[config.mk]
export PLATFORM = asap7
export DESIGN_NAME = img_mem_arbiter
export DESIGN_NICKNAME = d
export VERILOG_FILES = /design/src/rtl/img_mem_arbiter.sv
export SDC_FILE = /design/constraint.sdc
export NUM_CORES = 1
export LEC_CHECK = 0
export ABC_AREA = 1
export CAP_MARGIN = 20
export CORE_ASPECT_RATIO = 1.25
export CORE_MARGIN = 0.5
export CORE_UTILIZATION = 40
export CORNER = TC
export DETAILED_ROUTE_END_ITERATION = 7
export DONT_BUFFER_PORTS = 1
export PLACE_DENSITY = 0.64
export SYNTH_ARGS = -nofsm -noshare
export SYNTH_HDL_FRONTEND = slang
export SYNTH_SLANG_ARGS = --single-unit
[constraint.sdc]
# times in ps, capacitances in fF
create_clock -name clock -period 190 [get_ports clock]
set_clock_uncertainty 20 [all_clocks]
set_input_delay 9.5 -clock clock [delete_from_list [all_inputs] [get_ports clock]]
set_output_delay 9.5 -clock clock [all_outputs]
set_load 1 [all_outputs]
[src/rtl/img_mem_arbiter.sv]
// Arbiter for the single-port image memory: VGA scan-out has priority over the zoom/host engine.
// Define ARB_STARVE_GUARD_EN to force-grant the engine after MAX_WAIT consecutive denied cycles.
module img_mem_arbiter #(
    parameter int DATA_W     = 8,
    parameter int ADDR_W     = 18,
    parameter int RD_LATENCY = 2,
    parameter int MAX_WAIT   = 4
) (
    input  logic              clock,
    input  logic              reset,
    input  logic              vga_req,
    input  logic [ADDR_W-1:0] vga_addr,
    output logic              vga_gnt,
    output logic [DATA_W-1:0] vga_rdata,
    output logic              vga_rvalid,
    input  logic              alg_req,
    input  logic              alg_we,
    input  logic [ADDR_W-1:0] alg_addr,
    input  logic [DATA_W-1:0] alg_wdata,
    output logic              alg_gnt,
    output logic [DATA_W-1:0] alg_rdata,
    output logic              alg_rvalid,
    output logic [ADDR_W-1:0] mem_addr,
    output logic [DATA_W-1:0] mem_data,
    output logic              mem_wren,
    input  logic [DATA_W-1:0] mem_q,
    output logic [2:0]        starve_cnt
);

    typedef enum logic [1:0] {IDLE, GNT_VGA, GNT_ALG_RD, GNT_ALG_WR} state_t;

    state_t                state, state_nxt;
    logic                  guard_fire;
    logic [2:0]            starve_nxt;
    logic                  rd_issue;
    logic [RD_LATENCY-1:0] tag_vld_p;
    logic [RD_LATENCY-1:0] tag_alg_p;

`ifdef ARB_STARVE_GUARD_EN
    localparam logic [2:0] WAIT_MAX = 3'(MAX_WAIT);

    function automatic logic [2:0] sat_inc(input logic [2:0] v);
        if (v >= WAIT_MAX)
            return WAIT_MAX;
        return v + 3'd1;
    endfunction

    logic alg_issue;

    assign guard_fire = (starve_cnt == WAIT_MAX);
    assign alg_issue  = (state_nxt == GNT_ALG_RD) || (state_nxt == GNT_ALG_WR);
    assign starve_nxt = (alg_req && !alg_issue) ? sat_inc(starve_cnt) : 3'd0;
`else
    assign guard_fire = 1'b0;
    assign starve_nxt = 3'd0;
`endif

    // Slot decision from the requests sampled this cycle
    always_comb begin
        state_nxt = IDLE;
        if (vga_req && !(alg_req && guard_fire))
            state_nxt = GNT_VGA;
        else if (alg_req)
            state_nxt = alg_we ? GNT_ALG_WR : GNT_ALG_RD;
    end

    assign rd_issue = (state_nxt == GNT_VGA) || (state_nxt == GNT_ALG_RD);

    assign vga_gnt  = (state == GNT_VGA);
    assign alg_gnt  = (state == GNT_ALG_RD) || (state == GNT_ALG_WR);
    assign mem_wren = (state == GNT_ALG_WR);

    always_ff @(posedge clock) begin
        if (reset) begin
            state      <= IDLE;
            starve_cnt <= 3'd0;
            mem_addr   <= '0;
            mem_data   <= '0;
            tag_vld_p  <= '0;
            tag_alg_p  <= '0;
            vga_rvalid <= 1'b0;
            alg_rvalid <= 1'b0;
            vga_rdata  <= '0;
            alg_rdata  <= '0;
        end else begin
            state      <= state_nxt;
            starve_cnt <= starve_nxt;
            case (state_nxt)
                GNT_VGA:    mem_addr <= vga_addr;
                GNT_ALG_RD: mem_addr <= alg_addr;
                GNT_ALG_WR: begin
                    mem_addr <= alg_addr;
                    mem_data <= alg_wdata;
                end
                default: ;
            endcase

            // Read tag pipeline: stage 0 enters with the issued slot
            tag_vld_p[0] <= rd_issue;
            tag_alg_p[0] <= (state_nxt == GNT_ALG_RD);
            for (int i = 1; i < RD_LATENCY; i++) begin
                tag_vld_p[i] <= tag_vld_p[i-1];
                tag_alg_p[i] <= tag_alg_p[i-1];
            end

            // Tail: memory data is captured for the owning requester
            vga_rvalid <= tag_vld_p[RD_LATENCY-1] && !tag_alg_p[RD_LATENCY-1];
            alg_rvalid <= tag_vld_p[RD_LATENCY-1] &&  tag_alg_p[RD_LATENCY-1];
            if (tag_vld_p[RD_LATENCY-1] && !tag_alg_p[RD_LATENCY-1])
                vga_rdata <= mem_q;
            if (tag_vld_p[RD_LATENCY-1] && tag_alg_p[RD_LATENCY-1])
                alg_rdata <= mem_q;
        end
    end

endmodule

==> summary.txt, run 1 <==
Outcome
  – Status: finished, violations left
  – Violated checks: negative hold slack, negative setup slack

STA
  – Final setup viols: 18
  – Max-slew headroom: 66.3%
  – Max Freq: 5120 MHz
  – Final setup margin: -5.32 ps
  – Fin crit period: 195 ps
  – Worst Hold Slack: -53.1 ps
  – Final period util: 103%
  – Fin. max-slew vios: 0
  – Setup tns final: -62.6 ps
  – Worst-Margin Slew: 108 ps
  – RSZ-0062 raised after global routing: yes
  – Final hold violation count: 21

Global routing
  – Largest net degree at the start of global routing: 42
  – GR peak layer: M3
  – M3 Usage GRT: 16.7%
  – M2 Usage GRT: 15.9%
  – All-layer global routing usage: 7.93%
  – M4 usage: 3.22%
  – Global-route wire length before repair: 1090 µm
  – Grt ovf: 0
  – Vias in the first global route: 2597

Floorplan
  – Initial Util: 41.0%
  – Chip height: 11.5 µm
  – Num rows: 38
  – Die Area: 107 µm²
  – Die width: 9.36 µm
  – Core Region: 85.3 µm²
  – I/O pins: 107

Logic synthesis
  – Post-synth top area share: 41.7%
  – Flops & latches, synth: 50
  – Sequential share of the synthesized area: 41.7%
  – Syn Inst Count: 270
  – Synth top area cells: DFFHQNx1 (42%), AOI21x1 (20%), INVx1 (6.9%)
  – Synth area leader: DFFHQNx1
  – Distinct cells, synth: 19
  – Syn Std Cell Area: 35.0 µm²
  – Syn avg cell area: 0.129 µm²
  – Yosys warns: 1

Worst setup path
  – Crit Path Class: flop to flop
  – Worst EP required: 214 ps
  – Worst Setup End Kind: flop
  – Worst EP arrival: 220 ps
  – Nature of the critical path startpoint: flop
  – Worst-path maximum fanout: 7

Layout
  – Antenna cell count: 0
  – Area Growth Syn to Fin: 49.8%
  – NumNets Final: 537
  – Fraction of layout cells with a size suffix above 1: 54.1%
  – Layout fillers: 429
  – Final Util: 61.4%
  – Final Non-Filler Cells: 557

Place
  – Placed cells: 339
  – Final HPWL DP: 428 µm
  – GPL Wtd Cong: 0.514
  – Count of input and output buffers: 0

Drt
  – M3 wire length: 413 µm
  – Final ANT Viol Nets: 0
  – DRT M2 WL: 265 µm
  – M4 WL: 58 µm
  – Total number of vias: 2933
  – Post-route DRC: 0
  – Pre-antenna DRT Iters: 2
  – Routed WL: 778 µm
  – Wire per inst: 1.40 µm
  – Via density: 5.27
  – Number of DRC markers in iteration 0: 9

Clocking
  – TritonCTS Sinks: 50
  – CTS tree: done
  – Clock transition at path regs: 50 ps
  – Htree depth: 2
  – Clock buffer depth: 2
  – Inserted Clock Buffers: 5
  – Root buffer cell: BUFx2
  – Clock latency on the worst-skew pair: 60 ps

Min path
  – HP Class: input pin to flop

Power
  – Power after layout: 639 µW
  – Pleak: 0.0448 µW
  – Power Dens Cells: 12200 nW/µm²
  – Worst VDD drop: 4500 µV

Job
  – Max-cap check violation count: 0
[flip-flops by register name (all words and copies together), names as in the netlist]
name        flops
tag_alg_p       2
state           2
vga_rdata       8
mem_addr       18
tag_vld_p       2
alg_rvalid      1
mem_data        8
vga_rvalid      1
alg_rdata       8
[layout make-up]
class	instances	area [µm²]	share of cell area, %
clock buffers	6	0.481	0.918
well taps	76	2.22	4.23
repair buffers	214	15.9	30.3
flip-flops and latches	50	14.6	27.9
inverters	58	2.61	4.98
clock inverters	2	0.204	0.390
tie cells	3	0.131	0.250
multi-input cells	148	16.3	31.0
[per-stage QoR]
stage,cell area (µm²),setup slack (ps)
2_1_floorplan,35.1,-10.9
3_3_place_gp,36.1,-0.825
3_5_place_dp,36.1,-3.59
4_1_cts,44.7,-4.56
5_1_grt,52.4,-12.9
6_report,52.4,-5.32
[cells in the mapped netlist]
library cell	instances
NAND2x2	2
BUFx6f	2
BUFx12f	2
AOI21x1	61
TIELOx1	1
BUFx2	8
NOR2x1	8
OAI21x1	16
OA21x2	9
NOR2x2	3
INVx2	2
INVx3	1
AND2x2	19
INVx1	55
NAND2x1	19
DFFHQNx1	50
NAND3x1	8
BUFx3	2
BUFx4f	2
[power by group]
part	internal (µW)	switching [µW]	leakage [µW]	total, µW
Clock	43.7	109	0.000733	152
Combinational	79.0	77.0	0.0328	156
Sequential	324	5.90	0.0112	330
[layer usage]
metal,up-vias,part of all wire [%]
M3,146,53
M6,0,0
M1,1248,-
M7,-,0
M4,61,7.5
M5,0,5.1
M2,1478,34
[critical path, cell delays in order, from the launching register on]
cell and delay, ps:
DFFHQNx2 88, NAND2x2 38, OAI21x1 16, AOI21x1 16
[kinds of logic (layout without fill, tap and decap cells)]
group / after synthesis / in the layout / share of synthesized area, %
other: 1 / 3 / 0.125
flip-flops: 50 / 50 / 41.7
AO/OA/AOI/OAI: 86 / 86 / 28.3
AND/OR/NAND/NOR: 59 / 62 / 17.3
buffers and inverters: 74 / 280 / 12.6
[path summary, 6_finish.rpt]
check        depth (start not counted)            to          from  slack (ps)
max                                  3  vga_rdata[2]  tag_alg_p[1]          -5
min                                  3  mem_addr[16]  alg_addr[16]         -53
max reg2reg                          3  vga_rdata[2]  tag_alg_p[1]          -5
min reg2reg                          1  vga_rdata[1]  vga_rdata[1]          31
[repair_timing]
| item | 4_1_cts | 5_1_grt |
|---|---|---|
| pin swaps | 3 | 1 |
| hold buffers | 103 | 102 |
| setup endpoints to repair | 15 | 20 |
| cloned | 2 | 1 |
| setup buffers | 1 | 1 |
| endpoints found under the hold margin | 50 | 37 |
[cells in the final DEF, fill, tap and decap left out, drive strengths merged]
cell type,instances
AOI21,61
NOR2,13
BUF,220
AND2,19
NAND2,22
NAND3,8
INV,60
OAI21,16
DFFHQN,50
TIELO,3
OA21,9
No activity file was read; power rests on OpenSTA's default activity.
==> inputs of run 2 (changes only) <==
- REMOVE_ABC_BUFFERS: unset -> 1
==> run 2 against run 1 <==
Net effect:
- the flow still finishes with violations (negative hold slack, negative setup slack)
- routed wire length shrank 14%
- cell area shrank 19%
- first-iteration DRC count grew 67%
- clock-buffer cell count grew 2
- highest routed layer unchanged
==> summary.txt, run 2 (synthesis gave the netlist of run 1 again) <==
Min path
  – Hold path startpoint: reset
  – Worst Hold End: mem_addr[0]
  – HP Class: input pin to flop
  – Worst hold path stage count: 1 (-2)

Floorplan
  – Core Region: 85.3 µm² (unchanged)
  – Die Area: 107 µm² (unchanged)
  – Num rows: 38 (unchanged)
  – Initial Util: 41.0% (unchanged)
  – Die width: 9.36 µm (unchanged)
  – Chip height: 11.5 µm (unchanged)
  – I/O pins: 107 (unchanged)

Layout
  – Final Non-Filler Cells: 417 (-25%)
  – Final Util: 50.0% (-11 points)
  – Layout fillers: 429 (unchanged)
  – Max reg flops: 18 (unchanged)
  – Commonest non-fill, non-tap cell in the layout: BUFx2
  – Area Growth Syn to Fin: 22.1%
  – Most frequent cells in the layout: BUFx2 (67), AOI21x1 (61), INVx1 (54)
  – NumNets Final: 397 (-26%)
  – Antenna cell count: 0 (unchanged)
  – Biggest register: mem_addr
  – Fraction of layout cells with a size suffix above 1: 35.8% (-18 points)

Worst setup path
  – Crit Path Class: flop to flop
  – Worst Setup End Kind: flop
  – Worst-path maximum fanout: 5 (-2)
  – Crit-path max cell delay: 80 ps (-8 ps)
  – Worst EP required: 218 ps (+4 ps)
  – Nature of the critical path startpoint: flop
  – Reg2reg setup slack: -6 ps (about the same)
  – Crit-path cells: BUFx3 -> NOR2x2 -> AOI21x1 -> OA21x2
  – Slowest cell on the critical path: DFFHQNx2
  – R2r worst-path depth: 4 (+1)
  – Worst R2R End: alg_rdata[7]
  – Worst EP arrival: 224 ps (+4 ps)
  – Reg2reg start: tag_alg_p[1]

Place
  – Count of input and output buffers: 0 (unchanged)
  – Final HPWL DP: 420 µm (-1.9%)
  – GPL Wtd Cong: 0.533 (+3.7%)
  – Placed cells: 339 (unchanged)

Power
  – Switching share of power: 25.3% (-4.7 points)
  – Pleak: 0.0351 µW (-22%)
  – Sequential power share: 51.8% (about the same)
  – Power after layout: 638 µW (-0.14%)
  – Net Sw Power: 161 µW (-16%)
  – Worst VDD drop: 4080 µV (-9.3%)
  – Power Dens Cells: 14900 nW/µm² (+23%)
  – Clock network power share: 33.3% (+9.4 points)
  – Int Power: 476 µW (+6.6%)
  – Combinational cell fraction of total power: 14.9% (-9.5 points)

STA
  – Final period util: 103% (+0.18 points)
  – Max-slew headroom: 67.1% (+0.85 points)
  – Fin. max-slew vios: 0 (unchanged)
  – Final setup margin: -5.66 ps (-0.337 ps)
  – Fin crit period: 196 ps (+0.337 ps)
  – Worst-Margin Slew: 105 ps (-2.71 ps)
  – Final setup viols: 11 (-7)
  – Worst Hold Slack: -83.6 ps (-30.5 ps)
  – RSZ-0062 raised after global routing: yes
  – Max Freq: 5110 MHz (-0.17%)
  – Final hold violation count: 38 (+81%)

Drt
  – M4 WL: 67 µm (+16%)
  – Pre-antenna DRT Iters: 2 (unchanged)
  – Routed WL: 668 µm (-14%)
  – Final ANT Viol Nets: 0 (unchanged)
  – DR top layer: M5
  – Total number of vias: 2381 (-19%)
  – DRT M2 WL: 232 µm (-12%)
  – M3 wire length: 321 µm (-22%)
  – Post-route DRC: 0 (unchanged)
  – Wire per inst: 1.60 µm (+15%)
  – Via density: 5.71 (+8.4%)
  – Number of DRC markers in iteration 0: 15 (+6)

Clocking
  – Inserted Clock Buffers: 5 (unchanged)
  – CTS tree: done
  – Htree depth: 2 (unchanged)
  – Clock buffer depth: 2 (unchanged)
  – Clock transition at path regs: 48 ps (-2 ps)
  – Clock latency on the worst-skew pair: 59 ps (about the same)
  – TritonCTS Sinks: 50 (unchanged)
  – Root buffer cell: BUFx2

Job
  – Max-cap check violation count: 0 (unchanged)

Outcome
  – Status: finished, violations left
  – Violated checks: negative hold slack, negative setup slack

Global routing
  – Grt ovf: 0 (unchanged)
  – Largest net degree at the start of global routing: 42 (unchanged)
  – Global-route wire length before repair: 1070 µm (-2.1%)
  – All-layer global routing usage: 7.79% (-0.14 points)
  – Vias in the first global route: 2375 (-8.5%)
[run 2: changes by cell type in the layout (fill, tap and decap cells not counted), sizes merged]
cell / previous run / this run
BUF: 220 / 82
INV: 60 / 58
[run 2: timing repair]
item	4_1_cts	5_1_grt
endpoints found under the hold margin	50	48
resized for setup	3	1
setup buffers	4	1
setup endpoints to repair	16	16
pin swaps	0	3
cloned	2	1
hold buffers	43	19
[run 2: layout make-up]
type | count | area, µm² | share of cell area (%)
inverter | 58 | 2.61 | 6.12
tap | 76 | 2.22 | 5.19
clock buffer | 8 | 1.12 | 2.63
multi-input combinational | 148 | 16.3 | 38.2
timing repair buffer | 74 | 5.69 | 13.3
sequential | 50 | 14.6 | 34.2
tie | 3 | 0.131 | 0.307
[run 2: layer usage]
metal	vias up	global-route usage, %
M5	0	3.36
M4	56	3.52
M6	0	0
M1	968	-
M7	-	0
M2	1201	15.9
M3	156	15.4
[run 2: power groups by stage]
stage               clock network (µW)  registers, µW  logic [µW]
floorplan                            0            344        60.9
global placement                     0            344        69.2
detailed placement                   0            344        69.9
CTS                                216            330        87.8
global route                       225            331         101
finish                             213            330        94.8
[run 2: worst max-delay path, delay by kind of cell, from the launching register on]
kind | cells | cell delay [ps]
AO/OA/AOI/OAI | 2 | 38
buffers and inverters | 1 | 27
flip-flops | 1 | 80
AND/OR/NAND/NOR | 1 | 18
[run 2: worst max-delay path by stage]
stage,from,to,slack [ps]
global route,tag_alg_p[1],alg_rdata[1],-10
floorplan,tag_vld_p[1],vga_rdata[0],-7
global placement,tag_alg_p[1],alg_rdata[5],-2
detailed placement,tag_alg_p[1],alg_rdata[2],-4
finish,tag_alg_p[1],alg_rdata[7],-6
CTS,tag_alg_p[1],vga_rdata[1],-4
[run 2: per-stage QoR]
stage / TNS [ps] / hold slack, ps / setup WS, ps / instance area [µm²]
final: -32.1 / -83.6 / -5.66 / 42.7
after global routing: -108 / -90.3 / -10.0 / 42.7
after CTS: -15.1 / -83.0 / -3.83 / 41.1
after detailed placement: -27.3 / -9.20 / -4.45 / 36.2
after global placement: -5.77 / -9.87 / -1.60 / 36.2
after floorplan: -59.1 / -15.8 / -7.39 / 33.2
==> inputs of run 3 (changes only) <==
- SETUP_SLACK_MARGIN: unset -> 10.0
==> run 3 against run 2 <==
Net effect:
- the flow still finishes with violations (negative hold slack, negative setup slack)
- routed wire length is 3.4% lower
- register-to-register slack about the same
- die area unchanged
- critical endpoint is now alg_rdata[5]
==> summary.txt, run 3 (synthesis gave the netlist of run 1 again) <==
Worst setup path
  – Worst EP arrival: 223 ps (about the same)
  – Worst-path maximum fanout: 11 (+6)
  – Worst EP required: 218 ps (about the same)
  – Worst Setup End Kind: flop
  – Nature of the critical path startpoint: flop
  – Crit Path Class: flop to flop

STA
  – Worst Hold Slack: -81.5 ps (+2.06 ps)
  – Final period util: 103% (-0.12 points)
  – Fin crit period: 195 ps (-0.235 ps)
  – Setup tns final: -36.2 ps (-4.16 ps)
  – Final hold violation count: 40 (+5.3%)
  – Final setup margin: -5.42 ps (+0.235 ps)
  – Max Freq: 5120 MHz (+0.12%)
  – Final setup viols: 13 (+2)
  – Fin. max-slew vios: 0 (unchanged)
  – Max-slew headroom: 67.1% (about the same)
  – Worst-Margin Slew: 105 ps (+0.111 ps)
  – RSZ-0062 raised after global routing: yes

Global routing
  – All-layer global routing usage: 7.95% (+0.17 points)
  – Grt ovf: 0 (unchanged)
  – Largest net degree at the start of global routing: 42 (unchanged)
  – Global-route wire length before repair: 1100 µm (+2.5%)
  – Vias in the first global route: 2473 (+4.1%)

Layout
  – NumNets Final: 393 (-1.0%)
  – Fraction of layout cells with a size suffix above 1: 35.6% (-0.17 points)
  – Most frequent cells in the layout: BUFx2 (66), AOI21x1 (61), INVx1 (53)
  – Biggest register: mem_addr
  – Commonest non-fill, non-tap cell in the layout: BUFx2
  – Antenna cell count: 0 (unchanged)
  – Area Growth Syn to Fin: 21.1%
  – Max reg flops: 18 (unchanged)
  – Layout fillers: 445 (+3.7%)

Drt
  – Final ANT Viol Nets: 0 (unchanged)
  – Number of DRC markers in iteration 0: 10 (-5)
  – Total number of vias: 2386 (+0.21%)
  – Post-route DRC: 0 (unchanged)
  – Routed WL: 645 µm (-3.4%)
  – Via density: 5.78 (+1.2%)
  – Wire per inst: 1.56 µm (-2.5%)
  – Pre-antenna DRT Iters: 2 (unchanged)

Min path
  – HP Class: input pin to flop

Clocking
  – Inserted Clock Buffers: 5 (unchanged)
  – TritonCTS Sinks: 50 (unchanged)
  – CTS tree: done
  – Clock transition at path regs: 47 ps (about the same)
  – Root buffer cell: BUFx2
  – Clock buffer depth: 2 (unchanged)
  – Htree depth: 2 (unchanged)
  – Clock latency on the worst-skew pair: 59 ps (about the same)
  – Post-CTS Hold Buffers: 61 (+42%)

Place
  – GPL Wtd Cong: 0.533 (unchanged)
  – Count of input and output buffers: 0 (unchanged)
  – Final HPWL DP: 420 µm (unchanged)

Job
  – Max-cap check violation count: 0 (unchanged)

Floorplan
  – I/O pins: 107 (unchanged)
  – Die Area: 107 µm² (unchanged)
  – Core Region: 85.3 µm² (unchanged)
  – Die width: 9.36 µm (unchanged)
  – Num rows: 38 (unchanged)
  – Initial Util: 41.0% (unchanged)
  – Chip height: 11.5 µm (unchanged)

Outcome
  – Status: finished, violations left
  – Violated checks: negative hold slack, negative setup slack

Power
  – Pleak: 0.0348 µW (-0.77%)
  – Power Dens Cells: 15100 nW/µm² (+0.75%)
  – Worst VDD drop: 4070 µV (-0.22%)
  – Power after layout: 638 µW (about the same)
[run 3: cell count changes in the layout (fill, tap and decap cells not counted)]
cell	previous run	this run
NAND2x1	20	19
BUFx6f	2	3
BUFx2	67	66
NOR2x2	5	3
INVx1	54	53
NAND2x2	2	3
INVx2	3	4
BUFx3	10	8
[run 3: per-stage QoR]
stage	hold WS (ps)	instances	util [%]	area [µm²]	worst slack (ps)
final	-81.5	413	49.6	42.4	-5.42
after global routing	-88.6	413	49.6	42.4	-9.63
after CTS	-83.0	412	49.5	42.3	-2.39
after detailed placement	-9.20	339	42.4	36.2	-4.45
after global placement	-9.87	339	42.4	36.2	-1.60
after floorplan	-15.8	256	-	33.2	-7.39
[run 3: area by class of cell]
class | instances | area [µm²] | share of cell area [%]
tap | 76 | 2.22 | 5.23
tie | 3 | 0.131 | 0.310
timing repair buffer | 72 | 5.58 | 13.2
inverter | 58 | 2.62 | 6.20
sequential | 50 | 14.6 | 34.5
multi-input combinational | 146 | 16.1 | 38.0
clock buffer | 8 | 1.12 | 2.65
[run 3: power breakdown]
part / leakage, µW / switching, µW / internal, µW
clock: 0.00150 / 102 / 110
combinational: 0.0221 / 53.2 / 41.6
sequential: 0.0112 / 6.07 / 324
[run 3: routing by layer]
| metal | wire, µm | global-route usage (%) |
|---|---|---|
| M2 | 228 | 15.9 |
| M3 | 308 | 16.2 |
| M4 | 66 | 3.60 |
| M5 | 43 | 3.29 |
| M6 | 0 | 0 |
| M7 | 0 | 0 |
[run 3: timing repair]
item	in CTS	in global routing
pin swaps	7	5
cloned	1	0
gates resized for setup	3	1
setup endpoints to repair	19	20
endpoints found under the hold margin	50	40
setup buffers	3	1
[run 3: worst max-delay path, stage by stage (launching register included)]
cell and delay [ps]:
DFFHQNx1 67, BUFx3 24, NOR2x2 12, BUFx6f 24, AOI21x1 13, OA21x2 22
[run 3: path summary, 6_finish.rpt]
check                           slack, ps      endpoint  depth (start not counted)         start
worst min-delay path                  -82   mem_addr[0]                          1         reset
worst min register to register         32  vga_rdata[6]                          1  vga_rdata[6]
worst max register to register         -5  alg_rdata[5]                          5  tag_vld_p[1]
worst max-delay path                   -5  alg_rdata[5]                          5  tag_vld_p[1]
